This design was run with a modified .lib file in place of the original IHP SG13G2 PDK's. Gate delays, capacitances and power were changed (see the excerpt below), so these are not the results of the original IHP SG13G2. The PDK's .lef, .gds and wire RC files are unchanged.

## src/rtl/mmss_pkg.sv

```systemverilog
// Shared types and constants for the MM:SS countdown timer.
package mmss_pkg;

  localparam int DIGIT_W = 4;
  localparam logic [DIGIT_W-1:0] BCD_MAX       = 4'd9;
  localparam logic [DIGIT_W-1:0] SEC_TENS_WRAP = 4'd5;

  typedef enum logic [1:0] {
    ENTRY = 2'd0,
    RUN   = 2'd1,
    DONE  = 2'd2
  } state_t;

endpackage

```

## src/rtl/mmss_timer_bcd_down_digit.sv

```systemverilog
// One BCD digit of a decrement chain: borrows wrap the digit to wrap_val.
// Latency: combinational. Backpressure: none.
// Flow: borrow_out asserts only when a borrow arrives at a digit that is 0.
module bcd_down_digit
  import mmss_pkg::*;
(
  input  logic [DIGIT_W-1:0] digit_in,
  input  logic               borrow_in,
  input  logic [DIGIT_W-1:0] wrap_val,
  output logic [DIGIT_W-1:0] digit_out,
  output logic               borrow_out
);

  always_comb begin
    digit_out  = digit_in;
    borrow_out = 1'b0;
    if (borrow_in) begin
      if (digit_in == '0) begin
        digit_out  = wrap_val;
        borrow_out = 1'b1;
      end else begin
        digit_out = digit_in - 1'b1;
      end
    end
  end

endmodule

```

## src/rtl/mmss_timer.sv

```systemverilog
// Keypad-loaded MM:SS countdown timer with ENTRY/RUN/DONE control.
// Latency: digits, running and done update one cycle after the qualifying pgt_1Hz edge.
// Backpressure: none; only rising edges of pgt_1Hz are acted on, levels are ignored.
module mmss_timer
  import mmss_pkg::*;
(
  input  logic               clk,
  input  logic               rst_n,
  input  logic [DIGIT_W-1:0] D,
  input  logic               load,
  input  logic               pgt_1Hz,
  input  logic               en,
  input  logic               clear,
  output logic [DIGIT_W-1:0] mm_tens,
  output logic [DIGIT_W-1:0] mm_ones,
  output logic [DIGIT_W-1:0] ss_tens,
  output logic [DIGIT_W-1:0] ss_ones,
  output logic               zero,
  output logic               running,
  output logic               done
);

  state_t state, state_nxt;
  logic   pgt_q;
  logic   pgt_edge;
  logic   shift_en;
  logic   dec_en;
  logic   done_nxt;
  logic   dec_zero;

  logic [DIGIT_W-1:0] dec_mt, dec_mo, dec_st, dec_so;
  logic               b_so, b_st, b_mo, b_mt;

  assign pgt_edge = pgt_1Hz & ~pgt_q;
  assign zero     = (mm_tens == '0) && (mm_ones == '0) && (ss_tens == '0) && (ss_ones == '0);

  bcd_down_digit u_ss_ones (.digit_in(ss_ones), .borrow_in(1'b1), .wrap_val(BCD_MAX),
                            .digit_out(dec_so), .borrow_out(b_so));
  bcd_down_digit u_ss_tens (.digit_in(ss_tens), .borrow_in(b_so), .wrap_val(SEC_TENS_WRAP),
                            .digit_out(dec_st), .borrow_out(b_st));
  bcd_down_digit u_mm_ones (.digit_in(mm_ones), .borrow_in(b_st), .wrap_val(BCD_MAX),
                            .digit_out(dec_mo), .borrow_out(b_mo));
  bcd_down_digit u_mm_tens (.digit_in(mm_tens), .borrow_in(b_mo), .wrap_val(BCD_MAX),
                            .digit_out(dec_mt), .borrow_out(b_mt));

  assign dec_zero = (dec_mt == '0) && (dec_mo == '0) && (dec_st == '0) && (dec_so == '0);

  // Edges are applied under the current state; reaching 00:00 outranks a pause.
  always_comb begin
    state_nxt = state;
    shift_en  = 1'b0;
    dec_en    = 1'b0;
    done_nxt  = 1'b0;
    if (clear) begin
      state_nxt = ENTRY;
    end else begin
      case (state)
        ENTRY: begin
          shift_en = pgt_edge & load & (D <= BCD_MAX);
          if (en && !zero) state_nxt = RUN;
        end
        RUN: begin
          // A chain underflow (decrement from 00:00) is never committed.
          dec_en = pgt_edge & ~b_mt;
          if (dec_en && dec_zero) begin
            state_nxt = DONE;
            done_nxt  = 1'b1;
          end else if (!en) begin
            state_nxt = ENTRY;
          end
        end
        DONE: begin
          if (!en) state_nxt = ENTRY;
        end
        default: state_nxt = ENTRY;
      endcase
    end
  end

  always_ff @(posedge clk or negedge rst_n) begin
    if (!rst_n) begin
      state   <= ENTRY;
      pgt_q   <= 1'b0;
      running <= 1'b0;
      done    <= 1'b0;
      mm_tens <= '0;
      mm_ones <= '0;
      ss_tens <= '0;
      ss_ones <= '0;
    end else begin
      state   <= state_nxt;
      pgt_q   <= pgt_1Hz;
      running <= (state_nxt == RUN);
      done    <= done_nxt;
      if (clear) begin
        mm_tens <= '0;
        mm_ones <= '0;
        ss_tens <= '0;
        ss_ones <= '0;
      end else if (shift_en) begin
        mm_tens <= mm_ones;
        mm_ones <= ss_tens;
        ss_tens <= ss_ones;
        ss_ones <= D;
      end else if (dec_en) begin
        mm_tens <= dec_mt;
        mm_ones <= dec_mo;
        ss_tens <= dec_st;
        ss_ones <= dec_so;
      end
    end
  end

endmodule

```

## config.mk

```make
export PLATFORM = ihp-sg13g2
export DESIGN_NAME = mmss_timer
export DESIGN_NICKNAME = d
export VERILOG_FILES = /design/src/rtl/mmss_pkg.sv /design/src/rtl/mmss_timer_bcd_down_digit.sv /design/src/rtl/mmss_timer.sv
export SDC_FILE = /design/constraint.sdc
export NUM_CORES = 1
export LEC_CHECK = 0
export BUFFER_PORTS_ARGS = -buffer_cell sg13g2_buf_2
export CAP_MARGIN = 20
export CELL_PAD_IN_SITES_DETAIL_PLACEMENT = 2
export CELL_PAD_IN_SITES_GLOBAL_PLACEMENT = 2
export CORE_MARGIN = 30
export CORE_UTILIZATION = 30
export DETAILED_ROUTE_END_ITERATION = 10
export GPL_ROUTABILITY_DRIVEN = 0
export LIB_FILES = /design/modified/sg13g2_stdcell_typ_1p20V_25C.lib
export PLACE_DENSITY_LB_ADDON = 0.1
export SLEW_MARGIN = 20
export SYNTH_ARGS = -nofsm -noshare
export SYNTH_HDL_FRONTEND = slang
export SYNTH_SLANG_ARGS = --single-unit
```

## constraint.sdc

```tcl
create_clock -name clk -period 2.92 [get_ports clk]
set_input_delay 0.438 -clock clk [delete_from_list [all_inputs] [get_ports clk]]
set_output_delay 0.438 -clock clk [all_outputs]
set_load 0.02 [all_outputs]
```

## ihp-sg13g2_excerpts/config.mk

```make
# Excerpt of ihp-sg13g2/config.mk
# A value set with ?= is a default, which the design's own settings replace.
export DONT_USE_CELLS += \
sg13g2_lgcp_1 \
sg13g2_sighold \
sg13g2_slgcp_1 \
sg13g2_dfrbp_2
export CORE_MARGIN ?= 17.5
export PLACE_DENSITY ?= 0.65
export MIN_ROUTING_LAYER    ?= Metal2
export MAX_ROUTING_LAYER    ?= Metal5
```

## ihp-sg13g2_excerpts/tech.lef

```lef
# Excerpt of ihp-sg13g2/lef/sg13g2_tech.lef
LAYER Metal2
  TYPE ROUTING ;
  DIRECTION VERTICAL ;
  PITCH 0.48 ;
  WIDTH 0.20 ;
END Metal2
LAYER Metal3
  TYPE ROUTING ;
  DIRECTION HORIZONTAL ;
  PITCH 0.42 ;
  WIDTH 0.20 ;
END Metal3
LAYER Metal4
  TYPE ROUTING ;
  DIRECTION VERTICAL ;
  PITCH 0.48 ;
  WIDTH 0.20 ;
END Metal4
LAYER Metal5
  TYPE ROUTING ;
  DIRECTION HORIZONTAL ;
  PITCH 0.42 ;
  WIDTH 0.20 ;
END Metal5
# Excerpt of ihp-sg13g2/lef/sg13g2_stdcell.lef
SITE CoreSite
  CLASS CORE ;
  SIZE 0.48 BY 3.78 ;
END CoreSite
```

## ihp-sg13g2_excerpts/setRC.tcl

```tcl
# Excerpt of ihp-sg13g2/setRC.tcl
# Resistance in kohm and capacitance in pF, per um of wire. Final timing uses extracted values instead.
set_layer_rc -layer Metal2 -resistance 2.53519E-03 -capacitance 1.69121E-04
set_layer_rc -layer Metal3 -resistance 1.54329E-03 -capacitance 1.82832E-04
set_layer_rc -layer Metal4 -resistance 6.31424E-04 -capacitance 1.66454E-04
set_layer_rc -layer Metal5 -resistance 6.84051E-04 -capacitance 8.57431E-05
set_wire_rc -signal -resistance 2.07259E-03 -capacitance 1.73072E-04
set_wire_rc -clock -resistance 2.48603E-03 -capacitance 1.44812E-04
```

## ihp-sg13g2_excerpts/modified/cells.lib

```liberty
/* modified .lib: these are not the original PDK's values */
/* An excerpt, not the whole library; the values are the modified ones that the flow read. Cells:
   for some kinds of gate, the type with the most instances after synthesis of the first run. Some
   cells of the worst setup path after layout of the first run are included. Delay tables are given
   for some arcs of that path, cut to the rows and columns near its slews and loads. Further tables
   are examples, with their first few index points only. Everything else is left out. */
/* /design/modified/sg13g2_stdcell_typ_1p20V_25C.lib (modified) */
library (sg13g2_stdcell_typ_1p20V_25C) {
  delay_model : table_lookup;
  capacitive_load_unit (1,pf);
  leakage_power_unit : "1pW";
  time_unit : "1ns";
  voltage_unit : "1V";
  input_threshold_pct_fall : 50;
  input_threshold_pct_rise : 50;
  nom_voltage : 1.2;
  output_threshold_pct_fall : 50;
  output_threshold_pct_rise : 50;
  slew_lower_threshold_pct_fall : 20;
  slew_lower_threshold_pct_rise : 20;
  slew_upper_threshold_pct_fall : 80;
  slew_upper_threshold_pct_rise : 80;
  power_lut_template (POWER_7x7ds1) {
    variable_1 : input_transition_time;
    variable_2 : total_output_net_capacitance;
  }
  lu_table_template (TIMING_DELAY_7x7ds1) {
    variable_1 : input_net_transition;
    variable_2 : total_output_net_capacitance;
  }
  power_lut_template (passive_POWER_7x1ds1) {
    variable_1 : input_transition_time;
  }
  cell (sg13g2_a21oi_1) {
    area : 9.072;
    cell_leakage_power : 200.335;
    pin (Y) {
      direction : "output";
      function : "!((A1*A2)+B1)";
      timing () {
        related_pin : "A1";
        timing_sense : negative_unate;
        timing_type : combinational;
        cell_rise (TIMING_DELAY_7x7ds1) {
          index_1 ("0.0186, 0.0966");
          index_2 ("0.001, 0.0234, 0.039");
          values ( \
            "0.0572304, 0.218018, 0.327858", \
            "0.0886303, 0.257618, 0.367975" \
          );
        }
      }
      internal_power () {
        related_pin : "B1";
        rise_power (POWER_7x7ds1) {
          index_1 ("0.0186, 0.0966, 0.174");
          index_2 ("0.001, 0.0234, 0.039");
          values ( \
            "0.00229297, 0.00275047, 0.00270826", \
            "0.00223219, 0.00249601, 0.00254512", \
            "0.00238965, 0.00241774, 0.00247858" \
          );
        }
      }
    }
    pin (A1) {
      direction : "input";
      capacitance : 0.00210974;
    }
    pin (A2) {
      direction : "input";
      capacitance : 0.00213464;
    }
    pin (B1) {
      direction : "input";
      capacitance : 0.0020148;
    }
  }
  cell (sg13g2_and2_1) {
    area : 9.072;
    cell_leakage_power : 187.15;
    pin (X) {
      direction : "output";
      function : "(A*B)";
      timing () {
        related_pin : "A";
        timing_sense : positive_unate;
        timing_type : combinational;
        cell_rise (TIMING_DELAY_7x7ds1) {
          index_1 ("0.0966, 0.174, 0.3294, 0.6408");
          index_2 ("0.001, 0.0234");
          values ( \
            "0.139852, 0.238908", \
            "0.169848, 0.270077", \
            "0.212242, 0.316613", \
            "0.26877, 0.383454" \
          );
        }
      }
    }
    pin (A) {
      direction : "input";
      capacitance : 0.00188149;
    }
    pin (B) {
      direction : "input";
      capacitance : 0.00187673;
    }
  }
  cell (sg13g2_buf_1) {
    area : 7.2576;
    cell_leakage_power : 212.912;
    pin (X) {
      direction : "output";
      function : "A";
    }
    pin (A) {
      direction : "input";
      capacitance : 0.00156174;
    }
  }
  cell (sg13g2_buf_2) {
    area : 9.072;
    pin (X) {
      direction : "output";
      function : "A";
      timing () {
        related_pin : "A";
        timing_sense : positive_unate;
        timing_type : combinational;
        cell_rise (TIMING_DELAY_7x7ds1) {
          index_1 ("0.0186, 0.0966");
          index_2 ("0.001, 0.0468");
          values ( \
            "0.0728888, 0.164063", \
            "0.121561, 0.21414" \
          );
        }
      }
    }
    pin (A) {
      direction : "input";
      capacitance : 0.00180729;
    }
  }
  cell (sg13g2_dfrbpq_1) {
    area : 48.9888;
    cell_leakage_power : 867.877;
    pin (Q) {
      direction : "output";
      function : "IQ";
      timing () {
        related_pin : "CLK";
        timing_sense : non_unate;
        timing_type : rising_edge;
        cell_fall (TIMING_DELAY_7x7ds1) {
          index_1 ("0.0186, 0.0966");
          index_2 ("0.039, 0.0648");
          values ( \
            "0.265667, 0.327936", \
            "0.306947, 0.369184" \
          );
        }
      }
    }
    pin (CLK) {
      direction : "input";
      capacitance : 0.00216035;
      internal_power () {
        rise_power (passive_POWER_7x1ds1) {
          index_1 ("0.0186, 0.0966");
          values ( \
            "0.0110468, 0.0106605" \
          );
        }
      }
    }
    pin (D) {
      direction : "input";
      capacitance : 0.0011073;
    }
    pin (RESET_B) {
      direction : "input";
      capacitance : 0.00396759;
    }
    ff (IQ,IQN) {
      clear : "RESET_B'";
      clocked_on : "CLK";
      next_state : "D";
    }
  }
  cell (sg13g2_inv_1) {
    area : 5.4432;
    cell_leakage_power : 93.2447;
    pin (Y) {
      direction : "output";
      function : "!(A)";
      timing () {
        related_pin : "A";
        timing_sense : negative_unate;
        timing_type : combinational;
        cell_rise (TIMING_DELAY_7x7ds1) {
          index_1 ("0.0186, 0.0966");
          index_2 ("0.001, 0.0234, 0.039");
          values ( \
            "0.0382503, 0.157908, 0.238335", \
            "0.0740901, 0.236925, 0.320556" \
          );
        }
      }
    }
    pin (A) {
      direction : "input";
      capacitance : 0.00206456;
    }
  }
  cell (sg13g2_mux2_1) {
    area : 18.144;
    cell_leakage_power : 344.875;
    pin (X) {
      direction : "output";
      function : "(!S*A0)+(S*A1)";
      timing () {
        related_pin : "A0";
        timing_sense : positive_unate;
        timing_type : combinational;
        cell_rise (TIMING_DELAY_7x7ds1) {
          index_1 ("0.0186, 0.0966");
          index_2 ("0.001, 0.0234");
          values ( \
            "0.132974, 0.251837", \
            "0.192748, 0.312171" \
          );
        }
      }
    }
    pin (A0) {
      direction : "input";
      capacitance : 0.00180736;
    }
    pin (A1) {
      direction : "input";
      capacitance : 0.001875;
    }
    pin (S) {
      direction : "input";
      capacitance : 0.0032827;
    }
  }
  cell (sg13g2_nand3_1) {
    area : 9.072;
    cell_leakage_power : 84.5693;
    pin (Y) {
      direction : "output";
      function : "!(A*B*C)";
      timing () {
        related_pin : "A";
        timing_sense : negative_unate;
        timing_type : combinational;
        cell_rise (TIMING_DELAY_7x7ds1) {
          index_1 ("0.0186, 0.0966, 0.174");
          index_2 ("0.001, 0.0234");
          values ( \
            "0.0325356, 0.113522", \
            "0.0626036, 0.168107", \
            "0.077524, 0.211484" \
          );
        }
      }
    }
    pin (A) {
      direction : "input";
      capacitance : 0.00221742;
    }
    pin (B) {
      direction : "input";
      capacitance : 0.00231731;
    }
    pin (C) {
      direction : "input";
      capacitance : 0.00229396;
    }
  }
  cell (sg13g2_nor2_1) {
    area : 7.2576;
    cell_leakage_power : 120.239;
    pin (Y) {
      direction : "output";
      function : "!(A+B)";
      timing () {
        related_pin : "B";
        timing_sense : negative_unate;
        timing_type : combinational;
        cell_rise (TIMING_DELAY_7x7ds1) {
          index_1 ("0.0186, 0.0966, 0.174");
          index_2 ("0.001, 0.0234");
          values ( \
            "0.0460768, 0.218249", \
            "0.0758138, 0.264144", \
            "0.0918765, 0.307384" \
          );
        }
      }
    }
    pin (A) {
      direction : "input";
      capacitance : 0.00297987;
    }
    pin (B) {
      direction : "input";
      capacitance : 0.00286068;
    }
  }
  cell (sg13g2_o21ai_1) {
    area : 9.072;
    cell_leakage_power : 255.813;
    pin (Y) {
      direction : "output";
      function : "!((A1+A2)*B1)";
      timing () {
        related_pin : "A1";
        timing_sense : negative_unate;
        timing_type : combinational;
        cell_rise (TIMING_DELAY_7x7ds1) {
          index_1 ("0.0186, 0.0966");
          index_2 ("0.001, 0.0234");
          values ( \
            "0.106278, 0.355567", \
            "0.151604, 0.407091" \
          );
        }
      }
      internal_power () {
        related_pin : "B1";
        rise_power (POWER_7x7ds1) {
          index_1 ("0.0186, 0.0966, 0.174");
          index_2 ("0.001, 0.0234");
          values ( \
            "0.00262373, 0.00341938", \
            "0.00238613, 0.00305371", \
            "0.00261584, 0.0028296" \
          );
        }
      }
    }
    pin (A1) {
      direction : "input";
      capacitance : 0.00225894;
    }
    pin (A2) {
      direction : "input";
      capacitance : 0.0022382;
    }
    pin (B1) {
      direction : "input";
      capacitance : 0.00215045;
    }
  }
  cell (sg13g2_or3_1) {
    area : 12.7008;
    pin (X) {
      direction : "output";
      function : "(A+B+C)";
      timing () {
        related_pin : "B";
        timing_sense : positive_unate;
        timing_type : combinational;
        cell_fall (TIMING_DELAY_7x7ds1) {
          index_1 ("0.0186, 0.0966, 0.174, 0.3294");
          index_2 ("0.001, 0.0234");
          values ( \
            "0.245965, 0.38994", \
            "0.300042, 0.444532", \
            "0.340164, 0.487692", \
            "0.40156, 0.555475" \
          );
        }
      }
    }
    pin (A) {
      direction : "input";
      capacitance : 0.00173813;
    }
    pin (B) {
      direction : "input";
      capacitance : 0.00169351;
    }
    pin (C) {
      direction : "input";
      capacitance : 0.00161006;
    }
  }
  cell (sg13g2_or4_1) {
    area : 14.5152;
    cell_leakage_power : 116.662;
    pin (X) {
      direction : "output";
      function : "(A+B+C+D)";
    }
    pin (A) {
      direction : "input";
      capacitance : 0.00173386;
    }
    pin (B) {
      direction : "input";
      capacitance : 0.00167309;
    }
    pin (C) {
      direction : "input";
      capacitance : 0.00165114;
    }
    pin (D) {
      direction : "input";
      capacitance : 0.00159613;
    }
  }
  cell (sg13g2_xnor2_1) {
    area : 14.5152;
    cell_leakage_power : 192.819;
    pin (Y) {
      direction : "output";
      function : "!(A^B)";
      timing () {
        related_pin : "A";
        timing_sense : non_unate;
        timing_type : combinational;
        cell_rise (TIMING_DELAY_7x7ds1) {
          index_1 ("0.0186, 0.0966");
          index_2 ("0.001, 0.0234, 0.039");
          values ( \
            "0.097913, 0.335547, 0.497425", \
            "0.147488, 0.393449, 0.555982" \
          );
        }
      }
    }
    pin (A) {
      direction : "input";
      capacitance : 0.00427256;
    }
    pin (B) {
      direction : "input";
      capacitance : 0.00386712;
    }
  }
}
```

The following results are with the modified .lib, not the original.
Yosys cells after proc, flatten, opt, wreduce, memory -nomap -nowiden
Index checks and enable logic that the tools add are counted.
{ "classes": {"n_reduce_logical": 19, "shifts": 0, "mul": 0, "n_div": 0, "n_eq_ne": 3, "n_mux": 38, "add_sub_neg": 4, "n_bitwise": 6, "magnitude_cmp": 1} }
{ "ops": {"columns": ["operator", "n"], "rows": [
  ["4-bit two-way mux", 19],
  ["4-bit logical NOT", 8],
  ["4-bit by 1-bit subtractor with 4-bit output, second input constant", 4],
  ["1-bit two-way mux", 14],
  ["1-bit logical AND", 8],
  ["2-bit two-way mux", 4],
  ["2-bit case mux with 3 select lines", 1],
  ["1-bit AND", 4],
  ["2-bit by 1-bit equality test with 1-bit output, second input constant", 2],
  ["4-bit <= comparator, second input constant", 1],
  ["3-bit nonzero test", 1],
  ["2-bit equality test, second input constant", 1],
  ["2-bit logical NOT", 1],
  ["1-bit inverter", 2],
  ["1-bit logical NOT", 1]
]} }
{ "totals": {"in_bits": 10, "register_bits": 21, "elab_cells": 79, "latch_bits": 0, "n_memories": 0, "mem_bits_rw": 0, "mem_bits_ro": 0, "out_inout_bits": 19} }

Longest topological paths before layout
Gate-level depths: netlist of the first run.
{ "depth": {"ltp_word": 14, "ltp_mapped": 7, "depth_no_buf": 5} }

Hierarchy
A second synthesis of the first run with hierarchy kept.
{ "hier_totals": {"cells_unflattened": 187, "area_unflattened_um2": 2750.6} }
{ "by_module_without_submodules": {"columns": ["module", "cells_per_inst", "n_inst", "area_per_inst_um2", "seq_area_each_um2"], "rows": [
  ["mmss_timer", 127, 1, 2133.7, 979.8],
  ["bcd_down_digit", 15, 4, 154.2, 0.0]
]} }

Worst setup path before layout of the first run
Ideal clock, no wire load.
{ "synth_path": {"path_kind": "input-to-reg", "start": "in pgt_1Hz", "end": "reg mm_tens[2]", "t_arrival_ns": 1.594, "n_path_buf": 1, "path_slack_ns": 1.185, "setup_ns": 0.142, "stages": 6, "path_cell_list": "nor2b_1 nand3_1 buf_1 or4_1 mux2_1 a21oi_2"} }
{ "synth_via": {"elab_chain_cells": 7} }
{ "synth_lines": {"columns": ["item", "line_no", "rtl"], "rows": [
  ["start, declared", "mmss_timer.sv:11", "input logic pgt_1Hz,"],
  ["1-bit AND *", "mmss_timer.sv:34", "assign pgt_edge = pgt_1Hz & ~pgt_q;"],
  ["1-bit AND (2 in series)", "mmss_timer.sv:59", "shift_en = pgt_edge & load & (D <= BCD_MAX);"],
  ["1-bit two-way mux", "mmss_timer.sv:57", "case (state)"],
  ["1-bit two-way mux", "mmss_timer.sv:54", "if (clear) begin"],
  ["4-bit two-way mux", "mmss_timer.sv:100", "end else if (shift_en) begin"],
  ["4-bit two-way mux", "mmss_timer.sv:95", "if (clear) begin"],
  ["end signal, assigned", "mmss_timer.sv:101", "mm_tens <= mm_ones;"],
  ["end signal, assigned", "mmss_timer.sv:106", "mm_tens <= dec_mt;"],
  ["end, declared", "mmss_timer.sv:14", "output logic [DIGIT_W-1:0] mm_tens,"]
]} }
Every way passes the cells marked *; elsewhere a longest branch is shown, timed or not.
A chain may end at the register's enable or synchronous reset.

Worst setup path in the final report of the first run
{ "layout_path": {"start": "reg ss_ones[3]", "end": "out zero"} }
{ "layout_via": {"elab_chain_cells": 2} }
{ "layout_lines": {"columns": ["item", "line_no", "rtl"], "rows": [
  ["start, declared", "mmss_timer.sv:17", "output logic [DIGIT_W-1:0] ss_ones,"],
  ["start signal, assigned", "mmss_timer.sv:109", "ss_ones <= dec_so;"],
  ["4-bit logical NOT", "mmss_timer.sv:35", "assign zero = (mm_tens == '0) && (mm_ones == '0) && (ss_tens == '0) && (ss_ones == '0);"],
  ["1-bit logical AND", "mmss_timer.sv:35", null],
  ["end, declared", "mmss_timer.sv:18", "output logic zero,"]
]} }
No other way between the ends.

The excerpt's cells in the synthesized netlist of the first run
{ "synth_cells_by_type": {"columns": ["cell_type", "n", "area_um2"], "rows": [
  ["dfrbpq_1", 20, 979.8],
  ["o21ai_1", 15, 136.1],
  ["a21oi_1", 14, 127.0],
  ["nor2_1", 12, 87.1],
  ["nand3_1", 9, 81.6],
  ["buf_1", 9, 65.3],
  ["inv_1", 8, 43.5],
  ["xnor2_1", 6, 87.1],
  ["mux2_1", 4, 72.6],
  ["and2_1", 4, 36.3],
  ["or4_1", 3, 43.5],
  ["or3_1", 1, 12.7],
  ["buf_2", 1, 9.1],
  ["other types (15)", 54, 595.0],
  ["total", 160, 2376.8]
]} }

Worst setup path after layout of the first run, arc by arc
Loads are pin plus wire capacitance. Wire resistance can move a delay away from a plain table lookup.
{ "layout_launch": {"path_kind": "reg-to-output", "launch_clk_at_ns": 0.2399} }
{ "layout_path_arcs": {"columns": ["cell_type", "pins", "edges", "wire_delay_in_ns", "in_slew_ns", "load_cap_pF", "cell_delay_ns", "t_out_ns"], "rows": [
  ["dfrbpq_1", "CLK->Q", "rise->fall", 0.0000, 0.0520, 0.0409, 0.2876, 0.5275],
  ["or3_1", "B->X", "fall->fall", 0.0005, 0.1419, 0.0142, 0.4096, 0.9376],
  ["nor2_1", "B->Y", "fall->rise", 0.0001, 0.1316, 0.0224, 0.2746, 1.2123],
  ["and2_1", "A->X", "rise->rise", 0.0003, 0.2728, 0.0072, 0.2254, 1.4379],
  ["buf_2", "A->X", "rise->rise", 0.0001, 0.0695, 0.0246, 0.1518, 1.5898]
]} }
{ "layout_capture": {"t_arrival_ns": 1.5903, "required_time_ns": 2.4820, "path_slack_ns": 0.8917} }

The following results are with the modified .lib, not the original.
==> flow_metrics.tcl, run 1 <==
set metrics [dict create \
    hold_class "in2reg" \
    endpoint_kind "output port" \
    fill_cells 563 \
    status "finished, final reports clean" \
    path_cells "or3_1, nor2_1, and2_1, buf_2" \
    n_antenna_cell 0 \
    comb_power_share_pct 18.8 \
    setup_tns_ps 0 \
    ys_ff_latch 20 \
    cts_tree "done" \
    grt_setup_unrepaired "false" \
    cp_slowest_cell "or3_1" \
    max-slew-margin-rel_pct 82.3 \
    drv_fanout 0 \
    std_cell_rows 23 \
    setup_viol 0 \
    synth_comb_area_leader "simple AND/OR/NAND/NOR gates" \
    worstSetupStartpointType "register" \
    antenna_found_initial 0 \
    ioPinCount 29 \
    cts_buffer_depth 2 \
    fin_crit_ps 2030 \
    synthTopCellsByCount "dfrbpq_1 (20), o21ai_1 (15), a21oi_1 (14), nor2_1 (12)" \
    worstPathArrival_ps 1590 \
    slowest_delay_ps 410 \
    regArea_um2 980 \
    numCtsBuffers 5 \
    cts_resized 0 \
    firstDrtPassIters 3 \
    grt_pass1_vias 1424 \
    wl_mm 6.47 \
    gr-total-overflow 0 \
    drc 0 \
    num_vias 1276 \
    worst_pin_slew_ps 444 \
    syn_nets 170 \
    fin_total_pwr_mw 0.648 \
    htreeDepth 2 \
    holdPathStages 1 \
    seqPwrFrac_pct 60.8 \
    taps 0 \
    finClkSkew_ps 4.96 \
    required_ps 2480 \
    post_cts.repair.setup_buffers 0 \
    avgRoutedWirePerCell_um 33.5 \
    synth.area.mux_share_pct 3.05 \
    clk_latency_ps 240 \
    ys_warn_count 1 \
    drtIter0Drc 64 \
    hold_violations 0 \
    start_util_pct 31.0 \
    synth_xor_area_share_pct 4.27 \
    ir_drop_mv 2.01 \
    ys_types 28 \
    cts_hold_buf 0 \
    p_sw_mw 0.127 \
    powerDensity_nw_per_um2 242 \
    synth_ff_type "dfrbpq_1" \
    synth_top_area_cell "dfrbpq_1" \
    nets 205 \
    drv_slew 0 \
    track_usage_pct 4.03 \
    ant_nets 0 \
    fmax_mhz 493 \
    cp_num_buf_inv 1 \
    cts.clk_slew.worst_paths_ps 50 \
    seq_area_frac_synth_pct 41.2 \
    critPathTopFamily "simple AND/OR/NAND/NOR gates" \
    clkPwrFrac_pct 20.4 \
    cts-root-buf "buf_4" \
    dp_hpwl_mm 5.19 \
    syn_area_um2 2380 \
    synthSimpleGateAreaFrac_pct 30.3 \
    grt_pass1_wl_mm 9.94 \
    grt_max_degree 9 \
    maxCapViolCount 0 \
    yosysMostFrequentCell "dfrbpq_1" \
    vias_per_cell 6.61 \
    intPower_mw 0.521 \
    fp.dieW_um 149 \
    crit_type "reg2out" \
    multi_input_area_um2 1220 \
    clock_sinks 20 \
    fp.dieArea_um2 22200 \
    leakage_nw 392 \
    synthTopCellsByArea "dfrbpq_1 (41%), o21ai_1 (5.7%), a21oi_1 (5.3%)" \
    synth.top_cell.area_share_pct 41.2 \
    path_depth 4 \
    area_delta_synth_final_pct 12.4 \
    portBuffers 28 \
    syn_avg_cell_area_um2 14.9 \
    synth_compound_area_share_pct 13.7 \
    netlist_instances 160 \
    core_area_um2 7680 \
    path_max_fanout 8 \
    p_sw_share_pct 19.5 \
    layout-drive-gt1-share_pct 19.2 \
    die_y_um 149 \
    reg2reg_depth 6 \
    timing.final.crit_share_pct 69.5 \
]
kinds of logic after synthesis:
kind of cell,count (synthesis)
buf+inv,22
mux,4
compound gates,34
xor+xnor,7
flops,20
simple gates,73
final cells by class:
type	count	share of cell area (%)
clock buffers	5	2.72
inverters	8	1.63
multi-input cells	118	45.7
flip-flops and latches	20	36.7
repair buffers	42	13.3
per-stage QoR:
step	utilization [%]	cells	worst slack, ps	hold WS (ps)	area, µm²
2_1_floorplan	-	160	1180	325	2380
3_3_place_gp	33.9	188	783	347	2600
3_5_place_dp	33.9	188	753	366	2600
4_1_cts	34.8	193	889	304	2670
5_1_grt	34.8	193	754	292	2670
6_report	34.8	193	892	314	2670
metal layers:
layer | routed length (µm) | vias up | global-route usage [%] | part of all wire, %
Metal4 | 27 | 0 | 0 | 0.42
Metal3 | 2960 | 9 | 6.73 | 46
Metal5 | 0 | - | 0 | 0
Metal1 | - | 653 | - | -
Metal2 | 3490 | 614 | 9.72 | 54
cell usage in the layout, fill, tap and decap left out, drive strengths merged, types with 6 or more instances in the layout:
cell,count
buf,47
dfrbpq,20
a21oi,16
o21ai,15
nor2,12
nor3,10
nand3,9
inv,8
nand4,8
nand2,7
nor4,7
xnor2,6
registers in the layout, indices dropped and copies added, names as in the netlist:
| signal | cells |
|---|---|
| mm_ones | 4 |
| mm_tens | 4 |
| ss_ones | 4 |
| ss_tens | 4 |
| state | 2 |
| done | 1 |
| pgt_q | 1 |
final timing paths:
kind                             from    endpoint  slack [ps]
max reg2reg                ss_ones[3]  ss_tens[1]         970
max in group asynchronous       rst_n        done        1820
min reg2reg                  state[1]    state[1]         380
min in group asynchronous       rst_n  mm_ones[2]         490
min                           pgt_1Hz       pgt_q         310
max                        ss_ones[3]        zero         890
power groups by stage:
stage	Combinational, mW	Clock (mW)	Sequential (mW)
4_1_cts	0.124	0.137	0.394
6_report	0.122	0.132	0.394
5_1_grt	0.135	0.147	0.395
3_3_place_gp	0.121	0	0.399
2_1_floorplan	0.0766	0	0.402
3_5_place_dp	0.123	0	0.400
No activity file was read; power rests on OpenSTA's default activity.
==> run 2, diff against run 1 <==
--- a/config.mk
+++ b/config.mk
@@ -5,6 +5,7 @@
 export SDC_FILE = /design/constraint.sdc
 export NUM_CORES = 1
 export LEC_CHECK = 0
+export ABC_AREA = 1
 export BUFFER_PORTS_ARGS = -buffer_cell sg13g2_buf_2
 export CAP_MARGIN = 20
 export CELL_PAD_IN_SITES_DETAIL_PLACEMENT = 2
==> constraint.sdc (replaced) <==
create_clock -name clk -period 1.8 [get_ports clk]
set_input_delay 0.27 -clock clk [delete_from_list [all_inputs] [get_ports clk]]
set_output_delay 0.27 -clock clk [all_outputs]
set_load 0.02 [all_outputs]
The following results are with the modified .lib, not the original.
==> run 2 against run 1 <==
The run now ends with setup timing unresolved. First-iteration DRC count is 33% higher. Critical path depth is 12 higher. Register-to-register slack worse by 1400 ps. Clock-buffer cell count is 3 higher. Critical endpoint is now state[1]. Largest cell class unchanged.
==> flow_metrics.tcl, run 2 <==
set metrics [dict create \
    status "complete, but fails checks" \
    violations "setup timing" \
    dp_hpwl_mm 7.08 \
    std_cell_rows 24 \
    synthTopCellsByCount "nand2_1 (63), nand3_1 (28), nand2_2 (22), dfrbpq_1 (20), inv_1 (18)" \
    cp_slowest_cell "dfrbpq_2" \
    slowest_delay_ps 220 \
    synth.area.mux_share_pct 0 \
    final_cell_mix "buf_1 (79), nand2_1 (47), buf_2 (39)" \
    htreeDepth 2 \
    drv_fanout 0 \
    die_y_um 154 \
    ys_types 21 \
    place_ws_ps -304 \
    worstSetupStartpointType "register" \
    layout.cells.non_filler 335 \
    n_antenna_cell 0 \
    synth_compound_area_share_pct 9.44 \
    ant_nets 0 \
    numCtsBuffers 5 \
    fmax_mhz 439 \
    cts_hold_buf 0 \
    grt_max_degree 9 \
    core_area_um2 8450 \
    fin_crit_ps 2280 \
    path_cells "nor2_2, nand3_1, buf_2, nor2_2, buf_2, nand3_1, buf_1, nand2_2, nand3_1, nor2_1, nand2_1, a21oi_2, nand2_2, nor2b_2, nand2_2, o21ai_1" \
    required_ps 1880 \
    yosysMostFrequentCell "nand2_1" \
    hold_violations 0 \
    gr-total-overflow 0 \
    syn_nets 222 \
    area_delta_synth_final_pct 44.5 \
    avgRoutedWirePerCell_um 30.5 \
    critPathTopFamily "simple AND/OR/NAND/NOR gates" \
    taps 0 \
    clk_latency_ps 240 \
    synth_ff_type "dfrbpq_1" \
    setup_viol 20 \
    grt_pass1_wl_mm 14.3 \
    synth_xor_area_share_pct 0.552 \
    nets 344 \
    timing.final.crit_share_pct 126 \
    leakage_nw 383 \
    ioPinCount 29 \
    hold_class "in2reg" \
    setup_ws_ps -477 \
    fp.dieArea_um2 23600 \
    netlist_instances 212 \
    portBuffers 28 \
    start_util_pct 31.1 \
    cts_buffer_depth 2 \
    cts-root-buf "buf_4" \
    worst_pin_slew_ps 271 \
    max-slew-margin-rel_pct 89.2 \
    ys_warn_count 1 \
    synth.top_cell.area_share_pct 37.3 \
    synthTopCellsByArea "dfrbpq_1 (37%), nand2_1 (17%), nand3_1 (9.7%)" \
    powerDensity_nw_per_um2 716 \
    drc 0 \
    track_usage_pct 5.38 \
    maxCapViolCount 0 \
    layout-drive-gt1-share_pct 31.3 \
    synth_top_area_cell "dfrbpq_1" \
    cp_num_buf_inv 3 \
    grt_pass1_vias 2012 \
    cts.clk_slew.worst_paths_ps 60 \
    antenna_found_initial 0 \
    fp.dieW_um 154 \
    ys_ff_latch 20 \
    drv_slew 0 \
    seq_area_frac_synth_pct 37.3 \
    grt_setup_unrepaired "true" \
    worstPathArrival_ps 2360 \
    num_vias 1925 \
    ir_drop_mv 9.69 \
    syn_avg_cell_area_um2 12.4 \
    firstDrtPassIters 4 \
    vias_per_cell 5.75 \
    synth_comb_area_leader "simple AND/OR/NAND/NOR gates" \
    finClkSkew_ps 9.75 \
    crit_type "reg2reg" \
    path_max_fanout 3 \
    synthSimpleGateAreaFrac_pct 46.7 \
    placed_cells 295 \
    clock_sinks 20 \
    setup_tns_ps -8850 \
    wl_mm 10.2 \
    syn_area_um2 2630 \
    cts_tree "done" \
    mostFrequentLayoutCell "buf_1" \
    endpoint_kind "register" \
    drtIter0Drc 85 \
]
==> run 2: cell type report <==
type                    count  area [µm²]
clock buffers               8        94.3
flip-flops and latches     20         985
fillers                   603        4650
multi-input cells         168        1580
repair buffers            121        1040
inverters                  18         105
==> run 2: worst paths after layout <==
path	slack [ps]	startpoint	cells after the start	endpoint
setup / recovery	-480	ss_ones[1]	16	state[1]
hold / removal	140	pgt_1Hz	1	pgt_q
setup reg to reg	-480	ss_ones[1]	16	state[1]
hold reg to reg	390	ss_tens[1]	2	ss_tens[1]
max in group asynchronous	1150	rst_n	2	ss_ones[3]
min in group asynchronous	320	rst_n	1	mm_tens[3]
==> run 2: what timing repair did <==
item | 4_1_cts | 5_1_grt
endpoints found under the setup margin | 20 | 20
gates resized for setup | 18 | 20
pin swaps | 8 | 15
setup buffers | 22 | 12
==> run 2: power breakdown <==
group / internal [mW] / total, mW / switching [mW]
Sequential: 0.791 / 0.864 / 0.0723
Combinational: 0.803 / 1.61 / 0.808
Clock: 0.153 / 0.246 / 0.0928
==> run 2: per-layer routing <==
layer	up-vias	track usage, %	wire, µm
Metal1	958	-	-
Metal4	0	0.0763	215
Metal5	-	0	0
Metal3	33	7.87	3950
Metal2	934	14.3	6060
==> run 2: kinds of logic after synthesis <==
family | count (synthesis)
simple gates | 142
compound gates | 25
buf+inv | 24
flops | 20
xor+xnor | 1
==> run 2: metrics by stage <==
step	hold slack (ps)	power, mW	cell area [µm²]	util [%]
floorplan	305	1.52	2640	-
global placement	371	2.04	3290	39.0
detailed placement	380	2.10	3290	39.0
CTS	129	2.54	3630	43.0
global route	114	2.90	3800	45.0
finish	137	2.72	3800	45.0
==> run 3, diff against run 2 <==
==> constraint.sdc (replaced) <==
create_clock -name clk -period 2.66 [get_ports clk]
set_input_delay 0.399 -clock clk [delete_from_list [all_inputs] [get_ports clk]]
set_output_delay 0.399 -clock clk [all_outputs]
set_load 0.02 [all_outputs]
The following results are with the modified .lib, not the original.
==> run 3 against run 2 <==
The run now ends clean. Final cell count shrank 23%. Clock skew is essentially flat. Critical path depth shrank 6. Design area shrank 20%. Global-route usage shrank 1.1 points. Die area is the same. Routed wire length shrank 26%. Flip-flop and latch count is the same. Utilization shrank 9.1 points. Register-to-register slack gained 670 ps. Total power shrank 48%. Combinational power shrank 59%. Critical path type is now reg2out. Critical endpoint is now zero.
==> flow_metrics.tcl, run 3 (same netlist as run 2, synthesis figures left out) <==
set metrics [dict create \
    grt_max_degree 9 \
    ioPinCount 29 \
    start_util_pct 31.1 \
    antenna_found_initial 0 \
    hold_violations 0 \
    ant_nets 0 \
    firstDrtPassIters 4 \
    crit_type "reg2out" \
    worst_path_most_repeated_cell "nor2_2" \
    std_cell_rows 24 \
    nets 270 \
    hold_start "pgt_1Hz" \
    path_max_fanout 6 \
    dpl_cell_area_um2 2920 \
    hold_class "in2reg" \
    fp.dieW_um 154 \
    wl_metal4_um 61 \
    taps 0 \
    numCtsBuffers 5 \
    endpoint_kind "output port" \
    dp_hpwl_mm 6.24 \
    layout-drive-gt1-share_pct 24.0 \
    wl_metal3_mm 3.23 \
    vias_per_cell 5.90 \
    num_vias 1523 \
    drtIter0Drc 58 \
    slowest_delay_ps 260 \
    finClkSkew_ps 9.32 \
    clk_latency_ps 250 \
    drv_slew 0 \
    r2r-start "ss_ones[3]" \
    fmax_mhz 396 \
    reg2reg_depth 13 \
    setup_ws_ps 136 \
    max-slew-margin-rel_pct 87.1 \
    gr-total-overflow 0 \
    avgRoutedWirePerCell_um 29.5 \
    setup_viol 0 \
    cts_tree "done" \
    required_ps 2260 \
    drv_fanout 0 \
    grt_pass1_vias 1641 \
    maxCapViolCount 0 \
    reg2reg_to "ss_tens[3]" \
    path_cells "nor2_2, nand3_1, nor3_2, nand4_1, nor2_2, nand4_1, nor2_2, nand2_1, inv_1, buf_2" \
    wl_mm 7.61 \
    mostFrequentLayoutCell "nand2_1" \
    worst_pin_slew_ps 324 \
    fill_cells 633 \
    n_antenna_cell 0 \
    grt_pass1_wl_mm 11.5 \
    track_usage_pct 4.33 \
    ir_drop_mv 5.15 \
    area_delta_synth_final_pct 15.4 \
    die_y_um 154 \
    timing.final.crit_share_pct 94.9 \
    holdPathStages 1 \
    r2r_slack_ps 190 \
    worstPathArrival_ps 2120 \
    min_to "pgt_q" \
    leakage_nw 419 \
    htreeDepth 2 \
    final_cell_mix "nand2_1 (63), buf_2 (29), nand3_1 (28)" \
    cts.clk_slew.worst_paths_ps 50 \
    clock_sinks 20 \
    status "finished, final reports clean" \
    wl_metal2_mm 4.33 \
    cp_num_buf_inv 2 \
    powerDensity_nw_per_um2 469 \
    place_ws_ps 192 \
    portBuffers 28 \
    critPathTopFamily "simple AND/OR/NAND/NOR gates" \
    finish.instance_area_um2 3030 \
    drc 0 \
    fin_crit_ps 2520 \
    core_area_um2 8450 \
    grt_setup_unrepaired "true" \
    cp_slowest_cell "dfrbpq_1" \
    cts_buffer_depth 2 \
    fp.dieArea_um2 23600 \
    worstSetupStartpointType "register" \
    cts-root-buf "buf_4" \
]
## run 3: changes by cell type in the layout (fill, tap and decap cells not counted), moves of 2 or more
cell      change
buf_1        -61
a21oi_2       -4
dfrbpq_1      +3
a21oi_1       +4
inv_1         +2
buf_2        -10
dfrbpq_2      -3
nand2_1      +16
buf_8         -5
nand2_2      -16
## run 3: where the power goes
part / internal [mW] / total (mW) / switching [mW]
clock: 0.0875 / 0.151 / 0.0633
combinational: 0.301 / 0.666 / 0.365
sequential: 0.533 / 0.606 / 0.0733
total: 0.921 / 1.42 / 0.502
## run 3: worst max-delay path by stage
stage / slack, ps / end / startpoint / cells after the start
after floorplan: 570 / zero / ss_ones[1] / 9
after global placement: 380 / ss_ones[2] / D[2] / 10
after detailed placement: 190 / ss_ones[0] / ss_ones[1] / 13
after CTS: 60 / zero / ss_ones[0] / 10
after global routing: -80 / zero / ss_ones[3] / 10
final: 140 / zero / ss_ones[3] / 10
## run 3: metrics by stage
stage	instances	utilization (%)	power [mW]	TNS, ps	hold WS, ps
2_1_floorplan	212	-	1.02	0	340
3_3_place_gp	247	34.5	1.24	0	362
3_5_place_dp	247	34.5	1.26	0	385
4_1_cts	253	35.5	1.42	0	256
5_1_grt	258	35.9	1.53	-307	246
6_report	258	35.9	1.42	0	263
## run 3: metal layers
metal	global-route usage (%)	vias to the layer above	share of wire, %
Metal4	0.0953	0	0.80
Metal3	6.84	10	42
Metal5	0	-	0
Metal1	-	805	-
Metal2	10.8	708	57
## run 3: worst reg2reg max path: cells and delay by family (launching register included)
kind            cells  stage delay [ps]
compound gates      1               90
buf+inv             2              390
flops               1              260
simple gates       10             1600
## run 3: final cells by class
| cell class | count | area (µm²) | area share [%] |
|---|---|---|---|
| repair buffers | 47 | 394 | 13.0 |
| multi-input cells | 168 | 1490 | 49.1 |
| clock buffers | 5 | 72.6 | 2.39 |
| inverters | 18 | 98.0 | 3.23 |
| flip-flops and latches | 20 | 980 | 32.3 |
## run 3: what timing repair did
| action | in CTS | in global routing |
|---|---|---|
| setup buffers | 1 | 5 |
| resized for setup | 0 | 1 |
| hold buffers | 0 | 0 |
| pin swaps | 0 | 3 |
| setup endpoints to repair | 1 | 12 |
